### config.mk
export PLATFORM = ihp-sg13g2
export DESIGN_NAME = jkff_bank_arbiter
export DESIGN_NICKNAME = d
export VERILOG_FILES = /design/src/rtl/jkff_pkg.sv /design/src/rtl/rr_pick.sv /design/src/rtl/jkff_bank_arbiter.sv
export SDC_FILE = /design/constraint.sdc
export NUM_CORES = 1
export LEC_CHECK = 0
export ABC_AREA = 1
export BUFFER_PORTS_ARGS = -buffer_cell sg13g2_buf_2
export CAP_MARGIN = 40
export CORE_MARGIN = 20
export CORE_UTILIZATION = 40
export DETAILED_ROUTE_END_ITERATION = 10
export PLACE_DENSITY_LB_ADDON = 0.15
export SYNTH_ARGS = -nofsm -noshare
export SYNTH_HDL_FRONTEND = slang
export SYNTH_HIERARCHICAL = 1
export SYNTH_SLANG_ARGS = --single-unit
### constraint.sdc
create_clock -name CK -period 2.4 [get_ports CK]
set_input_delay 0.24 -clock CK [delete_from_list [all_inputs] [get_ports CK]]
set_output_delay 0.24 -clock CK [all_outputs]
set_load 0.02 [all_outputs]
### src/rtl/jkff_pkg.sv
// Shared definitions for the JK flip-flop bank arbiter: op codes, FSM states
// and the op -> {J, K} drive lookup.
package jkff_pkg;

  // Requester op codes
  localparam logic [1:0] OP_HOLD = 2'b00;
  localparam logic [1:0] OP_CLR  = 2'b01;
  localparam logic [1:0] OP_SET  = 2'b10;
  localparam logic [1:0] OP_TGL  = 2'b11;

  // Drive pairs presented to the addressed flip-flop, packed as {J, K}
  localparam logic [1:0] JK_HOLD = 2'b00;
  localparam logic [1:0] JK_CLR  = 2'b01;
  localparam logic [1:0] JK_SET  = 2'b10;
  localparam logic [1:0] JK_TGL  = 2'b11;

  typedef enum logic [1:0] {
    ST_IDLE   = 2'd0,
    ST_ISSUE  = 2'd1,
    ST_VERIFY = 2'd2
  } state_e;

  // Map an op code onto the {J, K} pair for the addressed bit.
  function automatic logic [1:0] op_to_jk(input logic [1:0] op);
    logic [1:0] jk;
    case (op)
      OP_HOLD: jk = JK_HOLD;
      OP_CLR:  jk = JK_CLR;
      OP_SET:  jk = JK_SET;
      default: jk = JK_TGL;
    endcase
    return jk;
  endfunction

  // Value the addressed bit must read back as one cycle after the drive.
  function automatic logic exp_bit(input logic [1:0] op, input logic q_now);
    logic e;
    case (op)
      OP_HOLD: e = q_now;
      OP_CLR:  e = 1'b0;
      OP_SET:  e = 1'b1;
      default: e = ~q_now;
    endcase
    return e;
  endfunction

endpackage

### src/rtl/rr_pick.sv
// Combinational round-robin picker: first set request at or above ptr, with wrap.
module rr_pick #(
  parameter int unsigned NREQ = 4,
  parameter int unsigned PTRW = 2
) (
  input  logic [NREQ-1:0] req,
  input  logic [PTRW-1:0] ptr,
  output logic            gnt_valid,
  output logic [PTRW-1:0] gnt_idx
);

  logic [2*NREQ-1:0] dbl;
  logic [NREQ-1:0]   rot;
  logic [PTRW:0]     sum;

  // Rotate so that position 0 is the highest-priority requester.
  assign dbl = {req, req} >> ptr;
  assign rot = dbl[NREQ-1:0];

  // Find the first set bit of the rotated vector and map it back to a requester.
  always_comb begin
    gnt_valid = 1'b0;
    gnt_idx   = '0;
    sum       = '0;
    for (int k = 0; k < NREQ; k++) begin
      if (!gnt_valid && rot[k]) begin
        gnt_valid = 1'b1;
        sum       = {1'b0, ptr} + (PTRW+1)'(k);
        if (sum >= (PTRW+1)'(NREQ)) begin
          sum = sum - (PTRW+1)'(NREQ);
        end
        gnt_idx = sum[PTRW-1:0];
      end
    end
  end

endmodule

### src/rtl/jkff_bank_arbiter.sv
// Round-robin arbiter sharing one bank of external JK flip-flops among NREQ
// requesters. Each grant drives J/K on one bit for one cycle, reads Q back on
// the following cycle and acks the requester with a pass/fail flag.
module jkff_bank_arbiter
  import jkff_pkg::*;
#(
  parameter int unsigned NREQ  = 4,
  parameter int unsigned WIDTH = 8,
  parameter int unsigned IDXW  = 3
) (
  input  logic                 CK,
  input  logic                 RB,
  input  logic [NREQ-1:0]      req,
  input  logic [2*NREQ-1:0]    op,
  input  logic [IDXW*NREQ-1:0] idx,
  input  logic [WIDTH-1:0]     Q,
  output logic [WIDTH-1:0]     J,
  output logic [WIDTH-1:0]     K,
  output logic [NREQ-1:0]      ack,
  output logic                 err,
  output logic                 busy
);

  localparam int unsigned PTRW = $clog2(NREQ);

  state_e            state_q;
  logic [PTRW-1:0]   ptr_q;
  logic [PTRW-1:0]   gnt_q;
  logic [IDXW-1:0]   idx_q;
  logic              exp_q;
  logic [WIDTH-1:0]  j_q;
  logic [WIDTH-1:0]  k_q;
  logic [NREQ-1:0]   ack_q;
  logic              err_q;

  logic              gnt_valid;
  logic [PTRW-1:0]   gnt_idx;
  logic [1:0]        sel_op;
  logic [IDXW-1:0]   sel_idx;
  logic [1:0]        sel_jk;
  logic [WIDTH-1:0]  sel_mask;

  // Indices at or above WIDTH address no flip-flop.
  function automatic logic idx_legal(input logic [IDXW-1:0] i);
    return 32'(i) < WIDTH;
  endfunction

  // Q bit at index i; reads as 0 for an illegal index.
  function automatic logic bit_at(input logic [WIDTH-1:0] q, input logic [IDXW-1:0] i);
    logic b;
    b = 1'b0;
    for (int n = 0; n < WIDTH; n++) begin
      if (i == IDXW'(n)) b = q[n];
    end
    return b;
  endfunction

  // One-hot bank mask for index i; all-zero for an illegal index.
  function automatic logic [WIDTH-1:0] idx_mask(input logic [IDXW-1:0] i);
    logic [WIDTH-1:0] m;
    m = '0;
    for (int n = 0; n < WIDTH; n++) begin
      if (i == IDXW'(n)) m[n] = 1'b1;
    end
    return m;
  endfunction

  // One-hot requester vector for ack.
  function automatic logic [NREQ-1:0] req_onehot(input logic [PTRW-1:0] g);
    logic [NREQ-1:0] v;
    v = '0;
    for (int n = 0; n < NREQ; n++) begin
      if (g == PTRW'(n)) v[n] = 1'b1;
    end
    return v;
  endfunction

  rr_pick #(
    .NREQ (NREQ),
    .PTRW (PTRW)
  ) u_rr_pick (
    .req       (req),
    .ptr       (ptr_q),
    .gnt_valid (gnt_valid),
    .gnt_idx   (gnt_idx)
  );

  // Select the winning requester's op and index fields.
  always_comb begin
    sel_op  = '0;
    sel_idx = '0;
    for (int i = 0; i < NREQ; i++) begin
      if (gnt_idx == PTRW'(i)) begin
        sel_op  = op[2*i +: 2];
        sel_idx = idx[IDXW*i +: IDXW];
      end
    end
  end

  // Drive pair and bit mask for the transaction about to be issued.
  always_comb begin
    sel_jk   = op_to_jk(sel_op);
    sel_mask = idx_mask(sel_idx);
  end

  // Transaction FSM with registered J/K, ack and err.
  always_ff @(posedge CK or negedge RB) begin
    if (!RB) begin
      state_q <= ST_IDLE;
      ptr_q   <= '0;
      gnt_q   <= '0;
      idx_q   <= '0;
      exp_q   <= 1'b0;
      j_q     <= '0;
      k_q     <= '0;
      ack_q   <= '0;
      err_q   <= 1'b0;
    end else begin
      case (state_q)
        ST_IDLE: begin
          ack_q <= '0;
          err_q <= 1'b0;
          j_q   <= '0;
          k_q   <= '0;
          if (gnt_valid) begin
            gnt_q   <= gnt_idx;
            idx_q   <= sel_idx;
            // Expected value is based on Q before the bank sees the drive.
            exp_q   <= exp_bit(sel_op, bit_at(Q, sel_idx));
            j_q     <= sel_jk[1] ? sel_mask : '0;
            k_q     <= sel_jk[0] ? sel_mask : '0;
            state_q <= ST_ISSUE;
          end
        end
        ST_ISSUE: begin
          // Bank captures the drive on this edge; release it immediately.
          j_q     <= '0;
          k_q     <= '0;
          state_q <= ST_VERIFY;
        end
        ST_VERIFY: begin
          ack_q   <= req_onehot(gnt_q);
          err_q   <= !idx_legal(idx_q) || (bit_at(Q, idx_q) != exp_q);
          ptr_q   <= (gnt_q == PTRW'(NREQ - 1)) ? '0 : gnt_q + PTRW'(1);
          state_q <= ST_IDLE;
        end
        default: begin
          j_q     <= '0;
          k_q     <= '0;
          state_q <= ST_IDLE;
        end
      endcase
    end
  end

  assign J    = j_q;
  assign K    = k_q;
  assign ack  = ack_q;
  assign err  = err_q;
  assign busy = (state_q != ST_IDLE);

endmodule

==> run summary, run 1 <==
Setup repair after global routing left no endpoint under its margin. The kind of capture point of the worst setup path is a register. The logs give 43.5% for the proportion of synthesized chip area in sequential cells and 1906 for the number of global-route vias before repair. The floorplan step defined a core boundary enclosing 8100 µm². The launch instance of the worst register-to-register path is ptr_q[0]$_DFFE_PN0P_. The number of design-rule violations left by the first detailed-router iteration is 78, and the number of remaining DRC errors is 0.

TritonCTS built the clock tree. In this run the horizontal extent of the chip is 133 µm. The startpoint type of the worst setup path is a register. Once the floorplan was initialized, standard cells occupied 43.1% of the core. The tools report the last weighted congestion value of the routability-driven placer as 0.565.

The synthesized design spends more area on one cell type than any other, namely dfrbpq_1. Including well taps, the total number of placed cells is 319. Port buffering added 55 buffers. For the post-synthesis instance total, the log shows 259.

The dominant synthesized flop cell was dfrbpq_1. For the post-detailed-routing wire length, the log shows 7.03 mm. The tools report the Metal3 wire length as 3.58 mm.

The run gives 5.81 mm as the detailed placement HPWL. The largest driver fanout on the critical path was 8; the number of iterations in the first detailed-routing pass was 5. The total number of nets in the final design came out at 364.

The run gives 9 as the largest net degree at the start of global routing. The logs give 0 for the max-fanout violation count and 0 for the final global-route overflow total. The worst-case register-to-register setup slack was 290 ps. The routed design could run at a clock period as short as 2110 ps. The initialized floorplan defines 23 standard-cell rows. The number of hold buffers added after CTS was 0; the final worst setup slack was 286 ps.

The run gives 473 MHz as the maximum frequency from static timing analysis. The per-instance average area after synthesis is 13.5 µm², and the number of well-tap cells placed is 0. The run gives 0 as the final setup violation count. The maximum clock skew at final layout is 6.98 ps. The worst min-delay path category is input pin to asynchronous set/reset pin. The critical path in this run is classified as register to register. The logs give 0 for the number of antenna violations at the first check in global routing and 11.1 mm for the wire length of the first global-routing pass. The total vias in the final route is 1764. The number of clock buffers added by TritonCTS is 9. The total inserted antenna cells was 0. The slew at the pin closest to its max-slew limit is 369 ps, and the max-slew headroom at the worst pin is 85.3%.

Count of final max-slew check failures: 0. By area the synthesized netlist is led by dfrbpq_1, nand2_1, o21ai_1. The maximum clock insertion buffer count was 2; the final worst-path cycle share was 88.1%. The hold violation count in the final report came out at 0. Measured along the y axis, the die boundary spans 133 µm.

At the later pin of the worst-skew pair, clock insertion delay measures 210 ps. STA puts the critical path data arrival time at 2220 ps. After detailed routing, no signal wire sits above Metal4.

In the final routing, the length of wire on Metal2 measures 3.37 mm. The number of instances resized during post-cts repair is 0. The flow ran to the end, and the final reports show no timing, DRC or antenna violations.

The number of maximum-capacitance constraint violations came out at 0. Post-synthesis net count: 293. The number of synthesized register bits is 31, and the post-synthesis to final-layout area growth is 17.2%. After detailed routing, the number of vias per cell comes to 5.36. After the flow finishes, the layout carries non-filler instances totaling 329.

The post-route netlist has 31.0% of its cells at a drive strength greater than 1. The tools report the worst setup path startpoint as ptr_q[0]$_DFFE_PN0P_. The post-detailed-route count of antenna-violating nets is 0, and the pre-CTS setup slack is 303 ps. In the detailed route, the total length drawn on Metal4 is 84 µm. For the final routed database, the setup TNS stands at 0 ps. Of the post-synthesis cell area, the dominant cell type holds 43.5%. After synthesis the cells add up to 3490 µm². Overall die area: 17800 µm².

For this run, the total global-route usage over all layers was measured as 5.66%. The number of distinct library cells after synthesis came out at 26. The number of top-level pins was 56.

The H-tree was split into 3 levels. After clock tree synthesis, the clock-pin slew on the worst setup and hold paths is 40 ps. Clock root buffer: buf_4. The total setup buffers inserted after CTS is 0, and the required time of the critical path is 2500 ps. After detailed routing, the average wire length per cell comes to 21.4 µm.

The tools report the worst slack on hold paths as 201 ps. The clock net in this run drives a total of 31 sinks. The layout has 515 filler cells. During synthesis, Yosys emitted a total of 4 warnings.
==> logic make-up after synthesis <==
kind of cell | after synthesis | synth area share (%)
AO/OA/AOI/OAI | 38 | 10.1
XOR/XNOR | 1 | 0.416
buffers and inverters | 48 | 10.5
flip-flops | 31 | 43.5
AND/OR/NAND/NOR | 141 | 35.4
==> layout by cell type, fill, tap and decap left out, drive strengths merged <==
cell	count
nand2	75
buf	75
inv	43
dfrbpq	31
o21ai	27
nand3	25
nor2	25
a21oi	7
nor3	5
nand2b	5
a22oi	3
nor2b	3
nand3b	2
and3	1
a21o	1
xnor2	1
==> registers in the layout, indices dropped and copies added, names as in the netlist <==
register,count
ack,4
K,8
J,8
idx_q,3
err,1
state_q,2
exp_q,1
gnt_q,2
ptr_q,2
==> cell usage after synthesis, types with 2 or more instances <==
library cell   n
buf_1          3
nand3_1       25
nor3_1         4
nor2b_1        2
o21ai_1       27
a21oi_1        7
buf_8          2
nand3b_1       2
inv_2          3
nand2_1       55
nand2_2       20
nand2b_1       4
nor2_2        10
a22oi_1        3
dfrbpq_1      31
inv_1         37
nor2_1        15
==> cell type report <==
class / count / area, µm² / area share [%]
Multi-Input combinational cell: 180 / 1600 / 39.2
Sequential cell: 31 / 1520 / 37.2
Timing Repair Buffer: 66 / 579 / 14.2
Inverter: 42 / 252 / 6.17
Clock buffer: 9 / 131 / 3.20
Clock inverter: 1 / 5.44 / 0.133
==> stage by stage <==
stage               utilization (%)  cell area (µm²)
detailed placement             48.8             3950
floorplan                         -             3490
global route                   50.5             4090
finish                         50.5             4090
global placement               48.8             3950
CTS                            50.5             4090
==> worst paths after layout <==
kind	endpoint	depth (start not counted)
worst max register to register	exp_q$_DFFE_PN0P_	20
max in group asynchronous	K[1]$_DFFE_PN0N_	3
min in group CK	state_q[1]$_DFFE_PN0P_	1
worst min register to register	state_q[1]$_DFFE_PN0P_	1
worst min-delay path	K[7]$_DFFE_PN0N_	1
worst max-delay path	exp_q$_DFFE_PN0P_	20
==> routing by layer <==
layer | GRT usage, % | vias to the layer above
Metal3 | 10.4 | 15
Metal4 | 0 | 0
Metal2 | 12.4 | 770
Metal5 | 0 | -
Metal1 | - | 979
==> critical path, stage by stage (launching register included) <==
cell	delay, ps
dfrbpq_1	300
nand2_1	140
nand3_1	70
nand2_1	100
nand2_2	60
a21oi_1	60
nor2_1	250
buf_1	200
nand2_2	70
inv_2	40
nand2_1	60
nand2b_2	50
nor2_2	60
buf_1	140
nand3_1	80
nand2_2	60
nor2_2	80
nand2_2	60
nand2_2	30
nand3_1	60
nand2_1	40
Power of run 1 is not shown: default switching activity piles up to over one toggle a cycle in this logic, so the estimate is an artifact.
==> run 2, diff against run 1 <==
--- a/config.mk
+++ b/config.mk
@@ -5,13 +5,13 @@
 export SDC_FILE = /design/constraint.sdc
 export NUM_CORES = 1
 export LEC_CHECK = 0
-export ABC_AREA = 1
 export BUFFER_PORTS_ARGS = -buffer_cell sg13g2_buf_2
 export CAP_MARGIN = 40
 export CORE_MARGIN = 20
 export CORE_UTILIZATION = 40
 export DETAILED_ROUTE_END_ITERATION = 10
 export PLACE_DENSITY_LB_ADDON = 0.15
+export SLEW_MARGIN = 20
 export SYNTH_ARGS = -nofsm -noshare
 export SYNTH_HDL_FRONTEND = slang
 export SYNTH_HIERARCHICAL = 1
==> constraint.sdc (replaced) <==
create_clock -name CK -period 2.3 [get_ports CK]
set_input_delay 0.23 -clock CK [delete_from_list [all_inputs] [get_ports CK]]
set_output_delay 0.23 -clock CK [all_outputs]
set_load 0.02 [all_outputs]
==> run summary, run 2 <==
The cell leakage power was 216 nW. Clock root buffer: buf_4 (unchanged). For the maximum clock insertion buffer count, the log shows 2 (unchanged). The number of iterations in the first detailed-routing pass is 5 (unchanged), and the number of instances resized during post-cts repair is 0 (unchanged). Horizontal die dimension: 124 µm (was 133 µm). The logs give 242 (was 364) for the total number of nets in the final design and 0.562 (was 0.565) for the last weighted congestion value of the routability-driven placer. The share of layout cells above drive strength 1 was 32.4% (was 31.0%); the number of maximum-capacitance constraint violations was 0 (unchanged).

Overall die area: 15300 µm² (was 17800 µm²). Max-fanout violation count: 0 (unchanged). The run finished with clean final reports. The tools report the worst-case register-to-register setup slack as 460 ps (was 290 ps). Ranking of synthesized cells by instance count: dfrbpq_1, nand2_1, o21ai_1, mux4_1, nand2b_1 (was nand2_1, inv_1, dfrbpq_1, o21ai_1, nand3_1). The endpoint of the worst-slack reg-to-reg timing path was exp_q$_DFFE_PN0P_ (unchanged). Dominant synthesized flop cell: dfrbpq_1 (unchanged). The run gives 21 (was 23) as the number of placement rows. The clock sink count came out at 31 (unchanged). The tools report the worst path arrival time as 1930 ps (was 2220 ps). Post-synthesis net count: 170 (was 293). Kind of critical path: register to register (unchanged). The largest driver fanout on the critical path works out to 8 (unchanged). The summed instance area of the synthesized netlist was 2800 µm² (was 3490 µm²). The number of global-route vias before repair was 1415 (was 1906); the core region area was 6590 µm² (was 8100 µm²). The post-synthesis xor/xnor area fraction came out at 1.04% (was 0.416%). Cell breakdown of the critical path: nor2b_2 > a21oi_1 > a221oi_1 > mux4_1 > mux4_1 > mux2_1 > mux2_1 > o21ai_1 (was nand2_1 > nand3_1 > nand2_1 > nand2_2 > a21oi_1 > nor2_1 > buf_1 > nand2_2 > inv_2 > nand2_1 > nand2b_2 > nor2_2 > buf_1 > nand3_1 > nand2_2 > nor2_2 > nand2_2 > nand2_2 > nand3_1 > nand2_1). The final worst-path cycle share works out to 80.0% (was 88.1%).

The logs give 4.94 mm (was 5.81 mm) for the detailed placement HPWL and 9 (unchanged) for the largest net degree at the start of global routing. Final setup violation count: 0 (unchanged). The count of buffers inserted at the top-level ports is 55 (unchanged), and the number of antenna violations at the first check in global routing is 0 (unchanged). The buffering stage count on the worst path with inverters included works out to 0 (was 3). Clock latency of the later-clocked register in the worst-skew pair: 220 ps (was 210 ps).

The total clock buffers created by CTS came out at 9 (unchanged). The total negative slack for setup checks was 0 ps (unchanged). The startpoint type of the worst setup path was a register (unchanged). The slew at the pin closest to its max-slew limit is 367 ps (was 369 ps), and the maximum clock skew at final layout is 2.71 ps (was 6.98 ps). The shortest clock period the worst path allows after layout was 1840 ps (was 2110 ps). The longest individual stage delay on the worst path came out at 400 ps (was 300 ps). Hold violation count in the final report: 0 (unchanged). The power density over the cells works out to 583 nW/µm². Die outline height: 124 µm (was 133 µm). The cell type with the largest total area after synthesis is dfrbpq_1 (unchanged). Post-CTS clock slew at the launch and capture registers of the worst setup and hold paths: 40 ps (about the same).

For the number of hold buffers added after CTS, the log shows 0 (unchanged). The total vias in the final route is 1231 (was 1764), and the total setup buffers inserted after CTS is 0 (unchanged). The final global-route overflow total is 0 (unchanged).

The CTS H-tree depth came out at 3 (unchanged). The run gives 4 (unchanged) as the number of warning messages in the yosys log. The library cell used most frequently in the layout, excluding fill and tap cells, is buf_2. The kind of capture point of the worst setup path was a register (unchanged). TritonCTS built the clock tree. The logs give 9.22 mm (was 11.1 mm) for the wire length of the first global-routing pass and 0 (unchanged) for the number of remaining DRC errors.

For the number of distinct library cells after synthesis, the log shows 22 (was 26). The synthesized-area fraction occupied by ao, oa, aoi and oai cells came out at 10.6% (was 10.1%). The worst min-delay path category was input pin to asynchronous set/reset pin (unchanged). The maximum frequency from static timing analysis is 543 MHz (was 473 MHz). The global-route total usage across every layer is 5.50% (was 5.66%). Top library cells by usage in the layout, fill and taps aside: buf_2, dfrbpq_1, nand2_1 (was nand2_1, buf_2, inv_1). The critical path's slowest cell was mux4_1 (was dfrbpq_1). The total inserted antenna cells was 0 (unchanged); the post-detailed-routing wire length was 6.00 mm (was 7.03 mm). The number of well-tap cells placed came out at 0 (unchanged).

For the count of final max-slew check failures, the log shows 0 (unchanged). The total instance count after detailed placement is 197 (was 319). The ratio of routed vias to standard cells is 5.95 (was 5.36). The worst reg-to-reg path cell count works out to 8 (was 20). The share of cell area taken by muxes after synthesis was 16.9% (was 0%). For the proportion of synthesized chip area in sequential cells, the log shows 54.2% (was 43.5%). The fraction of synthesized cell area taken by the top area cell type came out at 54.2% (was 43.5%).

Family with the most delay on the worst path: multiplexers (was simple AND/OR/NAND/NOR gates). The number of synthesized register bits was 31 (unchanged); the post-synthesis to final-layout area growth was 23.1% (was 17.2%). The dominant combinational cell family by area after synthesis was multiplexers (was simple AND/OR/NAND/NOR gates). For the post-synthesis instance total, the log shows 136 (was 259). For the starting density of the core, the log shows 42.5% (was 43.1%). Setup repair after global routing left no endpoint under its margin. The final instance count without filler cells is 207 (was 329), and the wire length per cell is 29.0 µm (was 21.4 µm). The run gives 95 (was 78) as the number of design-rule violations left by the first detailed-router iteration. The worst ir drop on vdd came out at 4710 µV. The per-instance average area after synthesis was 20.6 µm² (was 13.5 µm²); the max-slew headroom at the worst pin was 85.4% (was 85.3%). The run gives 0 (unchanged) as the post-detailed-route count of antenna-violating nets.

For the number of top-level pins, the log shows 56 (unchanged). The required time of the critical path is 2390 ps (was 2500 ps). The launch instance of the worst register-to-register path is ptr_q[1]$_DFFE_PN0P_ (was ptr_q[0]$_DFFE_PN0P_).

Synthesized-area fraction occupied by and/or/nand/nor cells: 14.3% (was 35.4%). Leading post-synthesis cells by cell area: dfrbpq_1, mux4_1, o21ai_1 (was dfrbpq_1, nand2_1, o21ai_1).
run 2: cells by family (layout without fill, tap and decap cells):
group / after synthesis / in the layout
AOI/OAI and AO/OA: 31 / 31
buffers and inverters: 7 / 78
DFF: 31 / 31
and+or+nand+nor: 49 / 49
xor gates and xnor gates: 2 / 2
muxes: 16 / 16
run 2: worst max-delay path by stage:
| stage | start | endpoint | slack, ps | cells past startpoint |
|---|---|---|---|---|
| after global placement | ptr_q[1]$_DFFE_PN0P_ | exp_q$_DFFE_PN0P_ | 540 | 8 |
| after global routing | ptr_q[1]$_DFFE_PN0P_ | exp_q$_DFFE_PN0P_ | 300 | 8 |
| after floorplan | req[3] | exp_q$_DFFE_PN0P_ | 630 | 9 |
| after CTS | ptr_q[1]$_DFFE_PN0P_ | exp_q$_DFFE_PN0P_ | 450 | 8 |
| after detailed placement | ptr_q[1]$_DFFE_PN0P_ | exp_q$_DFFE_PN0P_ | 460 | 8 |
| final | ptr_q[1]$_DFFE_PN0P_ | exp_q$_DFFE_PN0P_ | 460 | 8 |
run 2: worst reg2reg max path, stage delays in order, from the launching register on:
cell      delay, ps
dfrbpq_1        260
nor2b_2         150
a21oi_1          50
a221oi_1        360
mux4_1          410
mux4_1          150
mux2_1          100
mux2_1          160
o21ai_1          80
run 2: routing by layer:
layer | global-route usage (%) | wire (µm) | up-vias
Metal3 | 9.18 | 2850 | 6
Metal4 | 0 | 20 | 0
Metal2 | 13.3 | 3120 | 564
Metal5 | 0 | 0 | -
Metal1 | - | - | 661
run 2: power breakdown:
part / total [mW] / switching [mW] / internal (mW)
sequential: 1.05 / 0.0921 / 0.958
combinational: 0.692 / 0.332 / 0.360
clock: 0.265 / 0.121 / 0.144
run 2: through the flow:
step                power (mW)  area (µm²)  hold slack (ps)  setup slack, ps  utilization (%)
floorplan                 1.57        2800              272              633                -
CTS                       2.02        3450              220              450             52.3
global route              2.11        3450              208              300             52.3
finish                    2.01        3450              219              459             52.3
global placement          1.74        3310              271              544             50.2
detailed placement        1.76        3310              279              461             50.2
run 2: final cells by class:
cell class                 count  area, µm²
sequential                    31       1520
clock buffer                   9        131
inverter                       3       16.3
timing repair buffer          65        579
fill                         374       3150
clock inverter                 1       5.44
multi-input combinational     98       1200
Note: power is estimated with default switching activity, not from simulation.
